`src/rtl/uart_arb_pkg.sv`:
```
// Shared types and helpers for the UART TX arbiter.
// State encoding, ACK wait bound and grant index width.
package uart_arb_pkg;

    typedef enum logic [1:0] {
        IDLE      = 2'd0,
        LOAD      = 2'd1,
        WAIT_ACK  = 2'd2,
        WAIT_DONE = 2'd3
    } arb_state_e;

    localparam int ACK_WAIT_MAX = 2;

    function automatic int grant_w(input int n);
        return (n <= 1) ? 1 : $clog2(n);
    endfunction

endpackage

```
`src/rtl/uart_rr_pick.sv`:
```
// Combinational round-robin picker: first set request at or
// above the pointer, wrapping around the request vector.
module uart_rr_pick
    import uart_arb_pkg::*;
#(
    parameter  int NUM_REQ = 4,
    localparam int GRANT_W = grant_w(NUM_REQ)
) (
    input  logic [NUM_REQ-1:0] i_req,
    input  logic [GRANT_W-1:0] i_ptr,
    output logic               o_found,
    output logic [GRANT_W-1:0] o_idx
);

    int w_j;

    // Scan from the far end so the entry nearest the pointer wins.
    always_comb begin
        o_found = 1'b0;
        o_idx   = '0;
        w_j     = 0;
        for (int k = NUM_REQ - 1; k >= 0; k--) begin
            w_j = int'(i_ptr) + k;
            if (w_j >= NUM_REQ) begin
                w_j = w_j - NUM_REQ;
            end
            if (i_req[w_j]) begin
                o_found = 1'b1;
                o_idx   = GRANT_W'(w_j);
            end
        end
    end

endmodule

```
`src/rtl/uart_tx_arbiter.sv`:
```
// Message-granular round-robin arbiter in front of one UART TX core.
// Optional LOAD-stall release enabled by defining UART_ARB_TIMEOUT_EN.
module uart_tx_arbiter
    import uart_arb_pkg::*;
#(
    parameter  int NUM_REQ        = 4,
    parameter  int DATA_W         = 8,
    parameter  int TIMEOUT_CYCLES = 1_000_000,
    localparam int GRANT_W        = grant_w(NUM_REQ)
) (
    input  logic                      clk,
    input  logic                      rst,
    input  logic [NUM_REQ-1:0]        s_valid,
    input  logic [NUM_REQ*DATA_W-1:0] s_data,
    input  logic [NUM_REQ-1:0]        s_last,
    output logic [NUM_REQ-1:0]        s_ready,
    output logic [DATA_W-1:0]         tx_data,
    output logic                      tx_start,
    input  logic                      tx_busy,
    output logic                      busy,
    output logic                      grant_valid,
    output logic [GRANT_W-1:0]        grant_idx,
    output logic                      timeout_err
);

    arb_state_e         r_state;
    arb_state_e         w_next;
    logic [GRANT_W-1:0] r_ptr;
    logic [GRANT_W-1:0] r_grant_idx;
    logic               r_grant_valid;
    logic [DATA_W-1:0]  r_tx_data;
    logic               r_last;
    logic               r_tx_start;
    logic [1:0]         r_ack_cnt;
    logic               r_timeout_err;

    logic               w_found;
    logic [GRANT_W-1:0] w_pick;
    logic [GRANT_W-1:0] w_ptr_nxt;
    logic               w_hs;
    logic               w_to;
    logic               w_release;
    logic [DATA_W-1:0]  w_byte;
    int                 w_gsel;

    uart_rr_pick #(
        .NUM_REQ (NUM_REQ)
    ) u_pick (
        .i_req   (s_valid),
        .i_ptr   (r_ptr),
        .o_found (w_found),
        .o_idx   (w_pick)
    );

    assign w_gsel = int'(r_grant_idx);
    assign w_byte = s_data[w_gsel*DATA_W +: DATA_W];
    assign w_hs   = s_valid[w_gsel] & s_ready[w_gsel];

    always_comb begin
        s_ready = '0;
        if (r_state == LOAD && !tx_busy) begin
            s_ready[w_gsel] = 1'b1;
        end
    end

`ifdef UART_ARB_TIMEOUT_EN
    localparam int TO_W = (TIMEOUT_CYCLES <= 2) ? 1 : $clog2(TIMEOUT_CYCLES);

    logic [TO_W-1:0] r_to_cnt;

    assign w_to = (r_state == LOAD) && !w_hs
                && (r_to_cnt == TO_W'(TIMEOUT_CYCLES - 1));

    // Counts consecutive LOAD cycles without a handshake.
    always_ff @(posedge clk or negedge rst) begin
        if (!rst) begin
            r_to_cnt <= '0;
        end else if (r_state == LOAD && !w_hs && !w_to) begin
            r_to_cnt <= r_to_cnt + 1'b1;
        end else begin
            r_to_cnt <= '0;
        end
    end
`else
    logic w_unused_to;

    assign w_unused_to = (TIMEOUT_CYCLES != 0);
    assign w_to        = 1'b0;
`endif

    assign w_ptr_nxt = (r_grant_idx == GRANT_W'(NUM_REQ - 1))
                     ? '0 : r_grant_idx + 1'b1;

    assign w_release = (r_state == WAIT_DONE && !tx_busy && r_last) || w_to;

    always_comb begin
        w_next = r_state;
        unique case (r_state)
            IDLE: begin
                if (w_found) w_next = LOAD;
            end
            LOAD: begin
                if (w_hs)      w_next = WAIT_ACK;
                else if (w_to) w_next = IDLE;
            end
            WAIT_ACK: begin
                if (tx_busy || r_ack_cnt == 2'(ACK_WAIT_MAX - 1))
                    w_next = WAIT_DONE;
            end
            WAIT_DONE: begin
                if (!tx_busy) w_next = r_last ? IDLE : LOAD;
            end
            default: w_next = IDLE;
        endcase
    end

    always_ff @(posedge clk or negedge rst) begin
        if (!rst) begin
            r_state       <= IDLE;
            r_ptr         <= '0;
            r_grant_idx   <= '0;
            r_grant_valid <= 1'b0;
            r_tx_data     <= '0;
            r_last        <= 1'b0;
            r_tx_start    <= 1'b0;
            r_ack_cnt     <= '0;
            r_timeout_err <= 1'b0;
        end else begin
            r_state       <= w_next;
            r_tx_start    <= 1'b0;
            r_timeout_err <= w_to;
            if (r_state == IDLE && w_found) begin
                r_grant_idx   <= w_pick;
                r_grant_valid <= 1'b1;
            end
            if (w_hs) begin
                r_tx_data  <= w_byte;
                r_last     <= s_last[w_gsel];
                r_tx_start <= 1'b1;
            end
            if (r_state == WAIT_ACK) begin
                r_ack_cnt <= r_ack_cnt + 1'b1;
            end else begin
                r_ack_cnt <= '0;
            end
            if (w_release) begin
                r_grant_valid <= 1'b0;
                r_ptr         <= w_ptr_nxt;
            end
        end
    end

    assign tx_data     = r_tx_data;
    assign tx_start    = r_tx_start;
    assign busy        = (r_state != IDLE);
    assign grant_valid = r_grant_valid;
    assign grant_idx   = r_grant_idx;
    assign timeout_err = r_timeout_err;

endmodule
```
`config.mk`:
```
export PLATFORM = asap7
export DESIGN_NAME = uart_tx_arbiter
export DESIGN_NICKNAME = d
export VERILOG_FILES = /design/src/rtl/uart_arb_pkg.sv /design/src/rtl/uart_rr_pick.sv /design/src/rtl/uart_tx_arbiter.sv
export SDC_FILE = /design/constraint.sdc
export NUM_CORES = 1
export LEC_CHECK = 0
export BUFFER_PORTS_ARGS = -buffer_cell BUFx4_ASAP7_75t_R
export CAP_MARGIN = 30
export CORE_ASPECT_RATIO = 0.75
export CORE_MARGIN = 1.2
export CORE_UTILIZATION = 56
export CORNER = BC
export CTS_BUF_LIST = BUFx16f_ASAP7_75t_R
export DETAILED_ROUTE_END_ITERATION = 12
export GPL_ROUTABILITY_DRIVEN = 0
export HOLD_SLACK_MARGIN = 15.0
export PLACE_DENSITY = 0.87
export SYNTH_ARGS = -nofsm -noshare
export SYNTH_HDL_FRONTEND = slang
export SYNTH_SLANG_ARGS = --single-unit
```
`constraint.sdc`:
```
# times in ps, capacitances in fF
create_clock -name clk -period 360 [get_ports clk]
set_input_delay 54 -clock clk [delete_from_list [all_inputs] [get_ports clk]]
set_output_delay 54 -clock clk [all_outputs]
set_load 0.5 [all_outputs]
```
==> Yosys cells after proc, flatten, opt, wreduce, memory -nomap -nowiden <==
Index checks and enable logic that the tools add are counted.
{ "totals": {"mem_bits_ro": 0, "latchBits": 0, "ramBits": 0, "wordCells": 93, "ff_bits": 19, "out_inout_bits": 18, "mem_count": 0, "in_bits": 43} }
{ "classes": {"eq_ne": 9, "shift": 1, "bitwise": 1, "magnitude_cmp": 10, "addsub": 9, "n_reduce_logical": 11, "div": 0, "mux": 44, "mul": 0} }
{ "ops": {"columns": ["operator", "n"], "rows": [
  ["32-bit by 4-bit < comparator with 1-bit output (second input constant)", 4],
  ["32-bit two-way mux", 4],
  ["32-bit by 4-bit greater-or-equal comparator with 1-bit output (second input constant)", 3],
  ["32-bit by 4-bit subtractor with 32-bit output (second input constant)", 3],
  ["32-bit by 6-bit variable part select with 8-bit output", 1],
  ["1-bit two-way mux", 20],
  ["2-bit two-way mux", 10],
  ["1-bit binary-select mux with 2-bit select", 7],
  ["2-bit != test (second input constant)", 4],
  ["2-bit case mux with 4 select lines", 1],
  ["2-bit by 2-bit adder with 3-bit output (second input constant)", 2],
  ["2-bit equality test (second input constant)", 3],
  ["1-bit logical AND", 5],
  ["2-bit by 1-bit adder with 2-bit output (second input constant)", 2],
  ["2-bit by 1-bit equality test with 1-bit output (second input constant)", 2],
  ["4-bit two-way mux", 1],
  ["4-bit AND reduction", 1],
  ["2-bit nonzero test", 2],
  ["2-bit by 3-bit subtractor with 4-bit output (second input constant)", 1],
  ["2-bit by 1-bit adder with 3-bit output (second input constant)", 1],
  ["2-bit by 3-bit greater-or-equal comparator with 1-bit output (second input constant)", 1],
  ["2-bit by 3-bit < comparator with 1-bit output (second input constant)", 1],
  ["1-bit demux with 2-bit select", 1],
  ["2-bit by 1-bit greater-or-equal comparator with 1-bit output (second input constant)", 1],
  ["4 further kinds", 4]
]} }

==> Longest topological paths before layout <==
Gate-level depths: netlist of run 1.
{ "logic_depth": {"ltp_word": 13, "mapped_depth": 7, "mapped_depth_nobuf": 4} }

==> Modules after synthesis <==
A second synthesis of run 1 with hierarchy kept.
{ "unflattened": {"cells_unflattened": 179, "hier_area_um2": 22.016} }
{ "by_module_without_submodules": {"columns": ["mod", "n_inst", "area_each_um2", "seq_area_each_um2", "cells_each"], "rows": [
  ["uart_tx_arbiter", 1, 20.747, 7.203, 165],
  ["uart_rr_pick", 1, 1.268, 0.000, 14]
]} }

==> Worst setup path after synthesis of run 1 <==
No wires, ideal clock.
{ "synth_path": {"path_kind": "reg-to-output", "startpoint": "register r_state[0]", "endpoint": "output s_ready[0]", "stages_incl_launch_ff": 6, "path_buffers": 2, "t_required_ps": 306.0, "arrival_time_ps": 130.4, "setup_slack_ps": 175.6, "path_cell_list": "DFFASRHQNx1 > BUFx2 > NOR2x1 > AND2x4 > BUFx4f > AND3x1"} }
{ "synth_between": {"elab_chain_len": 3} }
{ "synth_lines": {"columns": ["element", "line", "rtl"], "rows": [
  ["from (decl)", "uart_tx_arbiter.sv:26", "arb_state_e r_state;"],
  ["from (signal assigned)", "uart_tx_arbiter.sv:129", "r_state <= w_next;"],
  ["2-bit by 1-bit equality test with 1-bit output", "uart_tx_arbiter.sv:61", "if (r_state == LOAD && !tx_busy) begin"],
  ["1-bit logical AND", "uart_tx_arbiter.sv:61", null],
  ["4-bit two-way mux", "uart_tx_arbiter.sv:61", null],
  ["to (decl)", "uart_tx_arbiter.sv:16", "output logic [NUM_REQ-1:0] s_ready,"]
]} }
No other way between the ends.

==> Final worst setup path of run 1 <==
{ "layout_path": {"startpoint": "register r_grant_idx[0], in the netlist grant_idx[0]", "endpoint": "register r_state[0]"} }
{ "layout_between": {"elab_chain_len": 10, "word_cells_on_any_way": 13, "classes_between": "order compare: 2; eq/ne: 1; mux: 7; bitwise: 1; reduce/logical: 2"} }
{ "layout_lines": {"columns": ["element", "line", "rtl"], "rows": [
  ["from (decl)", "uart_tx_arbiter.sv:29", "logic [GRANT_W-1:0] r_grant_idx;"],
  ["from (signal assigned)", "uart_tx_arbiter.sv:133", "r_grant_idx <= w_pick;"],
  ["2-bit by 3-bit < comparator with 1-bit output (not written as such) / 2-bit by 1-bit greater-or-equal comparator with 1-bit output (equally long branches)", "uart_tx_arbiter.sv:62", "s_ready[w_gsel] = 1'b1;"],
  ["1-bit logical AND (not written as such)", "uart_tx_arbiter.sv:62", null],
  ["1-bit two-way mux (not written as such)", "uart_tx_arbiter.sv:62", null],
  ["1-bit demux with 2-bit select", "uart_tx_arbiter.sv:62", null],
  ["4-bit two-way mux", "uart_tx_arbiter.sv:61", null],
  ["1-bit binary-select mux with 2-bit select", "uart_tx_arbiter.sv:57", "assign w_hs = s_valid[w_gsel] & s_ready[w_gsel];"],
  ["1-bit two-way mux (not written as such)", "uart_tx_arbiter.sv:57", null],
  ["1-bit bitwise AND *", "uart_tx_arbiter.sv:57", null],
  ["2-bit != test (no line) *", null, null],
  ["4-bit AND reduction (no line) *", null, null]
]} }
Every way passes the cells marked *; elsewhere a longest branch is shown, timed or not. The select of a mux whose other input is x is not followed.
A chain may end at the register's enable or synchronous reset.

==> impl_results.md, run 1 <==
* CP startpoint: grant_idx[0]
* H-tree depth at 1
* Buffer and inverter count on the worst path at 1
* Period utilisation layout at 0.6593
* Diode count at 0
* Chip height at 7.952 um
* Critical-path top delay cell: DFFASRHQNx1
* Cell count of the worst reg-to-reg path at 4
* Detailed Place HPWL at 391.7 um
* Clock-pin transition on the worst setup and hold timing paths at 8 ps
* Via count at 1716
* Post-cts hold buffer count at 0
* Filler cells at 219
* Setup TNS at 0 ps
* Die Span X at 9.803 um
* Layout net count at 286
* WL final at 469 um
* Final worst path period need at 237.4 ps
* Critical path class: flip-flop to flip-flop
* CP max FO at 16
* Initial DRC count at 51
* DRC Markers at 0
* CTS buffer count at 3
* Most frequent cells in the layout: 59 x BUFx4, 28 x INVx1, 20 x OAI21x1, 19 x DFFASRHQNx1, 19 x TIEHIx1
* IO Port Bufs at 59
* Clock skew at 1.167 ps
* Worst-margin pin slew at 90.13 ps
* Sequential fraction of the synthesis area at 0.3129
* Vias in the first global route at 1638
* Number of post-CTS setup repair buffers at 0
* Dpl cell area at 29.54 um2
* Worst skew pair latency at 28 ps
* Aggregate global-route resource usage at 0.07891
* Max transition margin at 0.7184
* Post-synth cell types at 32
* Synthesized area per cell at 0.1323 um2
* Share of layout cells above drive strength 1 at 0.4752
* P per Cell Area at 21620 mW/mm2
* WL/cell at 1.663 um
* CTS resizes at 0
* Crit-path cells: INVx2 -> AO211x2 -> NAND3x2 -> AND4x1
* CP arrival at 252 ps
* # Max-Cap Violations at 0
* Yosys warning count at 1
* Core Box Area at 39.66 um2
* CP endpoint kind: flip-flop
* WP depth at 4
* Max Freq at 4213 MHz
* Status: completed
* Leakage at 16.26 nW
* Worst reg2reg startpoint: grant_idx[0]
* Grt ovf at 0
* Pre-Repair DR Iteration Count at 4
* Die ar. at 77.95 um2
* Synthesized area at 23.02 um2
* RSZ-0062 raised after global routing: no
* Largest net degree at the start of global routing at 30
* First-pass GRT wire length at 771 um
* Total power at 660.8 uW
* Number of clock sinks at 19
* Final instance area at 30.56 um2
* FF-to-FF End: r_state[0]
* Final setup violation count at 0
* Most common cell after layout, fill and taps aside: BUFx4
* Seq cells post-synth at 19
* Setup crit start kind: flip-flop
* Layout Utilization at 0.7706
* Via/cell ratio at 6.085
* CP max stage delay at 78 ps
* Most used DFF post-synth: DFFASRHQNx1
* Synth Instances at 174
* Capture point of the worst path: r_state[0]
* Worst hold path class: primary input to async pin
* Final hold vios at 0
* Max Slew Vio Count at 0
* Area Growth Syn to Fin at 32.74%
* Max clock buf depth at 2
* Post-route antenna net violation count at 0
* CTS tree: built
* Highest ir drop seen on vdd at 8.267 mV
* Reg-to-reg slack, setup at 123 ps
* CTS root buf: BUFx16f
* Top Family by Delay on Critical Path: flip-flops
* Core Rows at 20
* Io pins at 61
* Worst path required time at 374 ps
* Ys async rst share at 1.000
* Initial Util at 0.5805
[worst min path at each step]
stage	end	from	depth (start not counted)	slack, ps
after floorplan	grant_idx[0]	rst	0	37
after global placement	grant_valid	grant_valid	1	39
after detailed placement	grant_valid	grant_valid	1	39
after CTS	r_ptr[0]	rst	1	32
after global routing	r_ack_cnt[0]	rst	1	31
final	r_ack_cnt[1]	rst	1	31
[routing by layer]
| layer | global-route usage | wire (um) | vias up |
|---|---|---|---|
| M1 | - | - | 693 |
| M5 | 0.03172 | 28 | 0 |
| M3 | 0.1398 | 201 | 121 |
| M2 | 0.1809 | 180 | 866 |
| M4 | 0.03571 | 59 | 36 |
| M7 | 0 | 0 | - |
| M6 | 0 | 0 | 0 |
[power breakdown]
group | leakage, nW | internal, mW | switching [mW]
combinational | 13.1 | 0.201 | 0.173
clock | 1.01 | 0.0769 | 0.0323
sequential | 2.19 | 0.130 | 0.0477
total | 16.3 | 0.407 | 0.253
[synthesized netlist by cell type (2+ instances only)]
library cell   n  area (um2)
INVx1         28       1.225
OAI21x1       20       2.333
DFFASRHQNx1   19       7.203
OR2x2         13       1.137
NAND2x1       12       1.050
AO21x1        11      0.9623
OA211x2       11       1.283
AO31x2         9       2.100
BUFx2          8      0.5832
AND3x1         6      0.5249
AND2x2         4      0.3499
OA21x2         4      0.4082
INVx2          3      0.1750
OR4x1          3      0.3062
AO211x2        2      0.4666
BUFx12f        2      0.5249
BUFx3          2      0.1750
NOR2x1         2      0.1750
XOR2x2         2      0.3208
[area by class of cell]
type | count | area [um2] | area share
sequential | 19 | 7.203 | 0.2357
clock inverter | 1 | 0.05832 | 0.001908
inverter | 31 | 1.400 | 0.04580
clock buffer | 3 | 0.9623 | 0.03149
timing repair buffer | 60 | 6.109 | 0.1999
tap | 40 | 1.166 | 0.03817
tie | 20 | 0.8748 | 0.02863
multi-input combinational | 108 | 12.79 | 0.4184
[worst reg2reg max path, stage by stage, from the launching register on]
cell,delay [ps]
DFFASRHQNx1,78
INVx2,30
AO211x2,41
NAND3x2,45
AND4x1,31
[metrics by stage]
step	std cells	hold slack, ps	worst slack, ps
CTS	282	31.99	123.8
finish	282	31.48	122.6
global route	282	31.39	110.1
global placement	278	39.30	127.0
floorplan	192	37.10	175.6
detailed placement	278	39.48	124.1
[state kept, by name, summed over array words and instances, names as in the netlist]
| register | count |
|---|---|
| grant_idx | 2 |
| r_ack_cnt | 2 |
| r_last | 1 |
| tx_start | 1 |
| grant_valid | 1 |
| r_state | 2 |
| r_ptr | 2 |
| tx_data | 8 |
[kinds of logic after synthesis]
group | after synthesis | synth area share
AO/OA/AOI/OAI | 61 | 0.3534
buffers and inverters | 45 | 0.1279
AND/OR/NAND/NOR | 45 | 0.1881
flip-flops | 19 | 0.3129
XOR/XNOR | 2 | 0.01393
other | 2 | 0.003800
Power figures use the tool's default switching activity.
==> run 2, diff against run 1 <==
- ABC_AREA: not set -> 1
- CORE_UTILIZATION: 56 -> 47
- PLACE_DENSITY: 0.87 -> 0.79
- clock period: 360 -> 210 ps (I/O delays scaled with it)
==> run 2 against run 1 <==
Net effect:
- clock skew is 0.24 ps higher
- synthesized cell count is 2.3% higher
- power is 97% higher
- via count is 7.2% higher
- sequential share of layout area is 1.2 points lower
- register-to-register slack worse by 110 ps
- critical path depth is 6 higher
- critical path type unchanged
- critical endpoint is now tx_data[4]
- largest cell class unchanged
- highest routed layer unchanged
==> impl_results.md, run 2 <==
* Non-Filler Instances at 305 (was 282)
* CP max FO at 13 (was 16)
* Detailed Place HPWL at 414.5 um (was 391.7 um)
* Yosys warning count at 1 (unchanged)
* Setup TNS at 0 ps (unchanged)
* Most common cell after layout, fill and taps aside: BUFx4 (unchanged)
* CP arrival at 212 ps (was 252 ps)
* RSZ-0062 raised after global routing: no (unchanged)
* Synthesized area at 22.98 um2 (was 23.02 um2)
* Sequential fraction of the synthesis area at 0.3135 (was 0.3129)
* Most frequent cells in the layout: 59 x BUFx4, 27 x INVx1, 22 x NOR2x1 (was 59 x BUFx4, 28 x INVx1, 20 x OAI21x1, 19 x DFFASRHQNx1, 19 x TIEHIx1)
* Final instance area at 32.19 um2 (was 30.56 um2)
* Multi-input logic area at 13.01 um2 (was 12.79 um2)
* Worst hold path class: primary input to async pin (unchanged)
* Max transition margin at 0.8657 (was 0.7184)
* Seq cells post-synth at 19 (unchanged)
* Clock skew at 1.412 ps (was 1.167 ps)
* Ys async rst share at 1.000 (unchanged)
* First-pass GRT wire length at 805 um (was 771 um)
* Worst-margin pin slew at 42.98 ps (was 90.13 ps)
* Final worst path period need at 198.7 ps (was 237.4 ps)
* Leakage at 17.40 nW (was 16.26 nW)
* Initial DRC count at 41 (was 51)
* Worst path required time at 224 ps (was 374 ps)
* Dominant cell type by area after synthesis: DFFASRHQNx1 (unchanged)
* Layout net count at 307 (was 286)
* M3 Use GR at 0.1185 (was 0.1398)
* Die Span X at 10.47 um (was 9.803 um)
* Area Growth Syn to Fin at 40.10% (was 32.74%)
* Synthesized area per cell at 0.1291 um2 (was 0.1323 um2)
* Number of clock sinks at 19 (unchanged)
* Setup crit start kind: flip-flop (unchanged)
* Pre-Repair DR Iteration Count at 2 (was 4)
* Final hold vios at 0 (unchanged)
* Global routing usage on M2 at 0.1584 (was 0.1809)
* WL/cell at 1.616 um (was 1.663 um)
* Commonest cells post-synth: 27 x INVx1, 22 x NOR2x1, 19 x DFFASRHQNx1, 19 x NAND2x1, 15 x AOI21x1 (was 28 x INVx1, 20 x OAI21x1, 19 x DFFASRHQNx1)
* DRC Markers at 0 (unchanged)
* WL final at 493 um (was 469 um)
* IO Port Bufs at 59 (unchanged)
* Max Freq at 5032 MHz (was 4213 MHz)
* P per Cell Area at 40370 mW/mm2 (was 21620 mW/mm2)
* Top cell type's share of synthesized area at 0.3135 (was 0.3129)
* Post-route antenna net violation count at 0 (unchanged)
* Worst skew pair latency at 28 ps (about the same)
* Final setup violation count at 0 (unchanged)
* Vias in the first global route at 1782 (was 1638)
* Worst Hold Slack at 19.60 ps (was 31.48 ps)
* Placed Instances at 296 (was 278)
* FF/Latch Area at 7.203 um2 (unchanged)
* Aggregate global-route resource usage at 0.07048 (was 0.07891)
* Diode count at 0 (unchanged)
* Via count at 1840 (was 1716)
* Most frequent cell after synthesis: INVx1 (unchanged)
* CTS resizes at 0 (unchanged)
* Status: completed (unchanged)
* CTS buffer count at 3 (unchanged)
* CTS tree: built (unchanged)
* GR peak layer: M2 (unchanged)
* Reg-to-reg slack, setup at 11 ps (was 123 ps)
* Post-synth cell types at 27 (was 32)
* Highest ir drop seen on vdd at 11.87 mV (was 8.267 mV)
* Io pins at 61 (unchanged)
* Grt ovf at 0 (unchanged)
* Synth area leaders: DFFASRHQNx1 31%, NOR2x1 8.4%, AOI221x1 8.0%, AOI21x1 7.6%, NAND2x1 7.2% (was DFFASRHQNx1 31%, OAI21x1 10%, AO31x2 9.1%, OA211x2 5.6%, INVx1 5.3%)
* Largest net degree at the start of global routing at 20 (was 30)
* Clock-pin transition on the worst setup and hold timing paths at 8 ps (about the same)
* Initial Util at 0.5071 (was 0.5805)
* Most used DFF post-synth: DFFASRHQNx1 (unchanged)
* Period utilisation layout at 0.9463 (was 0.6593)
* Grt M4 use at 0.04998 (was 0.03571)
* Filler cells at 241 (was 219)
* Synth Instances at 178 (was 174)
* Max Slew Vio Count at 0 (unchanged)
* Critical path class: flip-flop to flip-flop (unchanged)
* CTS root buf: BUFx16f (unchanged)
* # Max-Cap Violations at 0 (unchanged)
* Core Box Area at 45.31 um2 (was 39.66 um2)
* Layout Utilization at 0.7104 (was 0.7706)
* Max reg flops at 8 (unchanged)
* Via/cell ratio at 6.033 (was 6.085)
* Share of layout cells above drive strength 1 at 0.3992 (was 0.4752)
* Die ar. at 88.55 um2 (was 77.95 um2)
* CP endpoint kind: flip-flop (unchanged)
* Dpl cell area at 30.75 um2 (was 29.54 um2)
* H-tree depth at 1 (unchanged)
* Core Rows at 21 (was 20)
* Chip height at 8.455 um (was 7.952 um)
* Max clock buf depth at 2 (unchanged)
==> run 2: cell types whose count changed after synthesis, sizes merged, moves of 5 or more <==
| cell | previous run | this run |
|---|---|---|
| AOI21 | 1 | 15 |
| OAI21 | 20 | 7 |
| NAND2 | 12 | 26 |
| OR2 | 13 | 1 |
| AOI221 | 0 | 9 |
| AO21 | 11 | 6 |
| INV | 31 | 36 |
| BUF | 14 | 7 |
| NOR2 | 2 | 26 |
| AO22 | 1 | 9 |
| OA211 | 11 | 0 |
| AO31 | 9 | 0 |
==> run 2: repair_timing <==
item / 4_1_cts / 5_1_grt
setup endpoints to repair: 1 / 0
setup buffers: 4 / 0
hold buffers: 1 / 0
endpoints found under the hold margin: 19 / 0
==> run 2: critical path, cell delays in order (launching register included) <==
cell,delay (ps)
DFFASRHQNx1,50
BUFx3,20
BUFx3,14
NOR2x2,8
INVx2,7
OAI21x1,15
INVx2,7
AOI21x1,16
BUFx6f,23
NOR2x1,11
AOI21x1,10
==> run 2: final timing paths <==
| kind | from | to | cells after the start |
|---|---|---|---|
| setup / recovery | grant_idx[1] | tx_data[4] | 10 |
| hold / removal | rst | r_ack_cnt[0] | 2 |
| setup reg to reg | grant_idx[1] | tx_data[4] | 10 |
| hold reg to reg | r_ack_cnt[0] | r_ack_cnt[0] | 1 |
| max in group asynchronous | rst | tx_data[0] | 2 |
| min in group clk | s_data[18] | tx_data[2] | 3 |
==> run 2: kinds of logic (layout without fill, tap and decap cells) <==
kind of cell           after synthesis  after routing  synth area share
XOR/XNOR                             1              1          0.006980
flip-flops                          19             19            0.3135
other                                2             20          0.003807
AND/OR/NAND/NOR                     59             59            0.2525
AO/OA/AOI/OAI                       54             54            0.3065
buffers and inverters               43            110            0.1168
==> run 2: layer usage <==
metal  vias up  wire length (um)
M1         724                 -
M2         951               183
M6           0                 0
M7           -                 0
M4          33                81
M3         132               190
M5           0                37
==> run 2: through the flow <==
stage / setup WS (ps) / power [mW]
2_1_floorplan: 23.87 / 0.9257
3_3_place_gp: 21.96 / 1.090
3_5_place_dp: 20.67 / 1.095
4_1_cts: 13.33 / 1.305
5_1_grt: 4.035 / 1.353
6_report: 11.27 / 1.299
==> run 2: area by class of cell <==
cell class                 count  share of cell area
tap                           42             0.03804
sequential                    19              0.2237
multi-input combinational    114              0.4040
inverter                      36             0.05707
timing repair buffer          70              0.2183
clock buffer                   3             0.02989
clock inverter                 1            0.001812
tie                           20             0.02717
==> run 2: where the power goes <==
| group | internal (mW) | switching, mW | total (mW) |
|---|---|---|---|
| Sequential | 0.233 | 0.0415 | 0.275 |
| Clock | 0.132 | 0.0561 | 0.188 |
| Combinational | 0.370 | 0.467 | 0.837 |
==> run 3, diff against run 2 <==
- CORE_ASPECT_RATIO: 0.75 -> 0.7
==> run 3 against run 2 <==
Net effect:
- sequential cell count stayed put
- hold slack worse by 0.47 ps
- utilization is 2.4 points lower
- global-route usage is 0.078 points higher
- via count is 0.98% lower
- largest cell class unchanged
- largest power group unchanged
- highest routed layer unchanged
==> impl_results.md, run 3 (synthesis gave the netlist of run 2 again) <==
* Status: completed (unchanged)
* Aggregate global-route resource usage at 0.07126 (was 0.07048)
* Layout net count at 306 (was 307)
* Chip height at 8.250 um (was 8.455 um)
* CP max stage delay at 47 ps (was 50 ps)
* Worst-margin pin slew at 41.97 ps (was 42.98 ps)
* Placed Instances at 295 (was 296)
* WL final at 496 um (was 493 um)
* CTS buffer count at 3 (unchanged)
* Diode count at 0 (unchanged)
* Grt ovf at 0 (unchanged)
* First-pass GRT wire length at 796 um (was 805 um)
* P per Cell Area at 40580 mW/mm2 (was 40370 mW/mm2)
* Largest net degree at the start of global routing at 20 (unchanged)
* Core Rows at 21 (unchanged)
* Max clock buf depth at 2 (unchanged)
* CP max FO at 19 (was 13)
* Max reg flops at 8 (unchanged)
* Worst hold path class: primary input to async pin (unchanged)
* Pre-Repair DR Iteration Count at 3 (was 2)
* Leakage at 17.39 nW (was 17.40 nW)
* Most common cell after layout, fill and taps aside: BUFx4 (unchanged)
* CTS resizes at 0 (unchanged)
* Io pins at 61 (unchanged)
* Post-route antenna net violation count at 0 (unchanged)
* Final setup violation count at 0 (unchanged)
* Area Growth Syn to Fin at 39.98% (was 40.10%)
* IO Port Bufs at 59 (unchanged)
* Core Box Area at 46.85 um2 (was 45.31 um2)
* CP arrival at 214 ps (was 212 ps)
* Critical-path top delay cell: DFFASRHQNx1 (unchanged)
* Layout Utilization at 0.6866 (was 0.7104)
* Die Span X at 10.76 um (was 10.47 um)
* Final instance area at 32.16 um2 (was 32.19 um2)
* Non-Filler Instances at 304 (was 305)
* Period utilisation layout at 0.9481 (was 0.9463)
* Initial DRC count at 9 (was 41)
* Dpl cell area at 30.66 um2 (was 30.75 um2)
* Highest ir drop seen on vdd at 11.89 mV (was 11.87 mV)
* Clock-pin transition on the worst setup and hold timing paths at 8 ps (about the same)
* Initial Util at 0.4905 (was 0.5071)
* Share of layout cells above drive strength 1 at 0.3969 (was 0.3992)
* Critical path class: flip-flop to flip-flop (unchanged)
* WL/cell at 1.632 um (was 1.616 um)
* Max transition margin at 0.8688 (was 0.8657)
* Crit-path cells: BUFx3 -> BUFx3 -> NOR2x2 -> INVx2 -> OAI21x1 -> INVx2 -> AOI21x1 -> BUFx6f -> NOR2x1 -> AOI21x1 (unchanged)
* RSZ-0062 raised after global routing: no (unchanged)
* Via count at 1822 (was 1840)
* Max Slew Vio Count at 0 (unchanged)
* H-tree depth at 1 (unchanged)
* Max Freq at 5023 MHz (was 5032 MHz)
* Setup crit start kind: flip-flop (unchanged)
* Setup TNS at 0 ps (unchanged)
* Final worst path period need at 199.1 ps (was 198.7 ps)
* Clock skew at 1.994 ps (was 1.412 ps)
* Worst path required time at 225 ps (was 224 ps)
* CP endpoint kind: flip-flop (unchanged)
* CTS root buf: BUFx16f (unchanged)
* Worst skew pair latency at 29 ps (was 28 ps)
* # Max-Cap Violations at 0 (unchanged)
* Die ar. at 88.75 um2 (was 88.55 um2)
* Via/cell ratio at 5.993 (was 6.033)
* Final hold vios at 0 (unchanged)
* Number of clock sinks at 19 (unchanged)
* CTS tree: built (unchanged)
* Vias in the first global route at 1737 (was 1782)
* Detailed Place HPWL at 406.3 um (was 414.5 um)
* DRC Markers at 0 (unchanged)
* Most frequent cells in the layout: 59 x BUFx4, 27 x INVx1, 22 x NOR2x1 (unchanged)
[run 3: cell types whose count changed in the layout (fill, tap and decap cells not counted), sizes merged]
cell | before | now
BUF | 73 | 72
[run 3: routing by layer]
layer | GRT usage | vias up | wire length, um
M5 | 0.03422 | 0 | 44
M6 | 0 | 0 | 0
M4 | 0.04186 | 46 | 64
M7 | 0 | - | 0
M3 | 0.1217 | 117 | 206
M1 | - | 722 | -
M2 | 0.1566 | 937 | 180
[run 3: worst paths after layout]
check | slack [ps] | from | end | cells after the start
max | 11 | grant_idx[1] | tx_data[7] | 10
min | 19 | rst | r_ack_cnt[1] | 2
max reg2reg | 11 | grant_idx[1] | tx_data[7] | 10
min reg2reg | 44 | r_ack_cnt[0] | r_ack_cnt[0] | 1
max in group asynchronous | 177 | rst | tx_data[0] | 2
min in group clk | 23 | s_data[22] | tx_data[6] | 3
[run 3: cell type report]
cell class	count	area [um2]
clock buffers	3	0.9623
clock inverters	1	0.05832
fillers	249	14.68
inverters	36	1.837
multi-input cells	114	13.01
flip-flops and latches	19	7.203
well taps	42	1.225
tie cells	20	0.8748
repair buffers	69	6.998
[run 3: timing repair]
item / CTS / global route
hold buffers: 1 / 0
endpoints found under the setup margin: 1 / 0
setup buffers: 4 / 0
endpoints found under the hold margin: 19 / 0
[run 3: power breakdown]
| part | switching, mW | internal, mW |
|---|---|---|
| Clock | 0.0574 | 0.132 |
| Sequential | 0.0416 | 0.233 |
| Combinational | 0.469 | 0.372 |
[run 3: critical path, delay by kind of cell (launching register included)]
family,cells,cell delay [ps]
buf+inv,5,73
flops,1,47
simple gates,2,21
compound gates,3,37
[run 3: stage by stage]
stage / total power [mW] / hold slack (ps) / setup slack, ps
final: 1.305 / 19.14 / 10.90
after global routing: 1.359 / 19.84 / 3.664
after CTS: 1.309 / 20.50 / 13.04
after detailed placement: 1.093 / 40.64 / 19.78
after global placement: 1.090 / 40.22 / 24.22
after floorplan: 0.9257 / 14.60 / 23.87
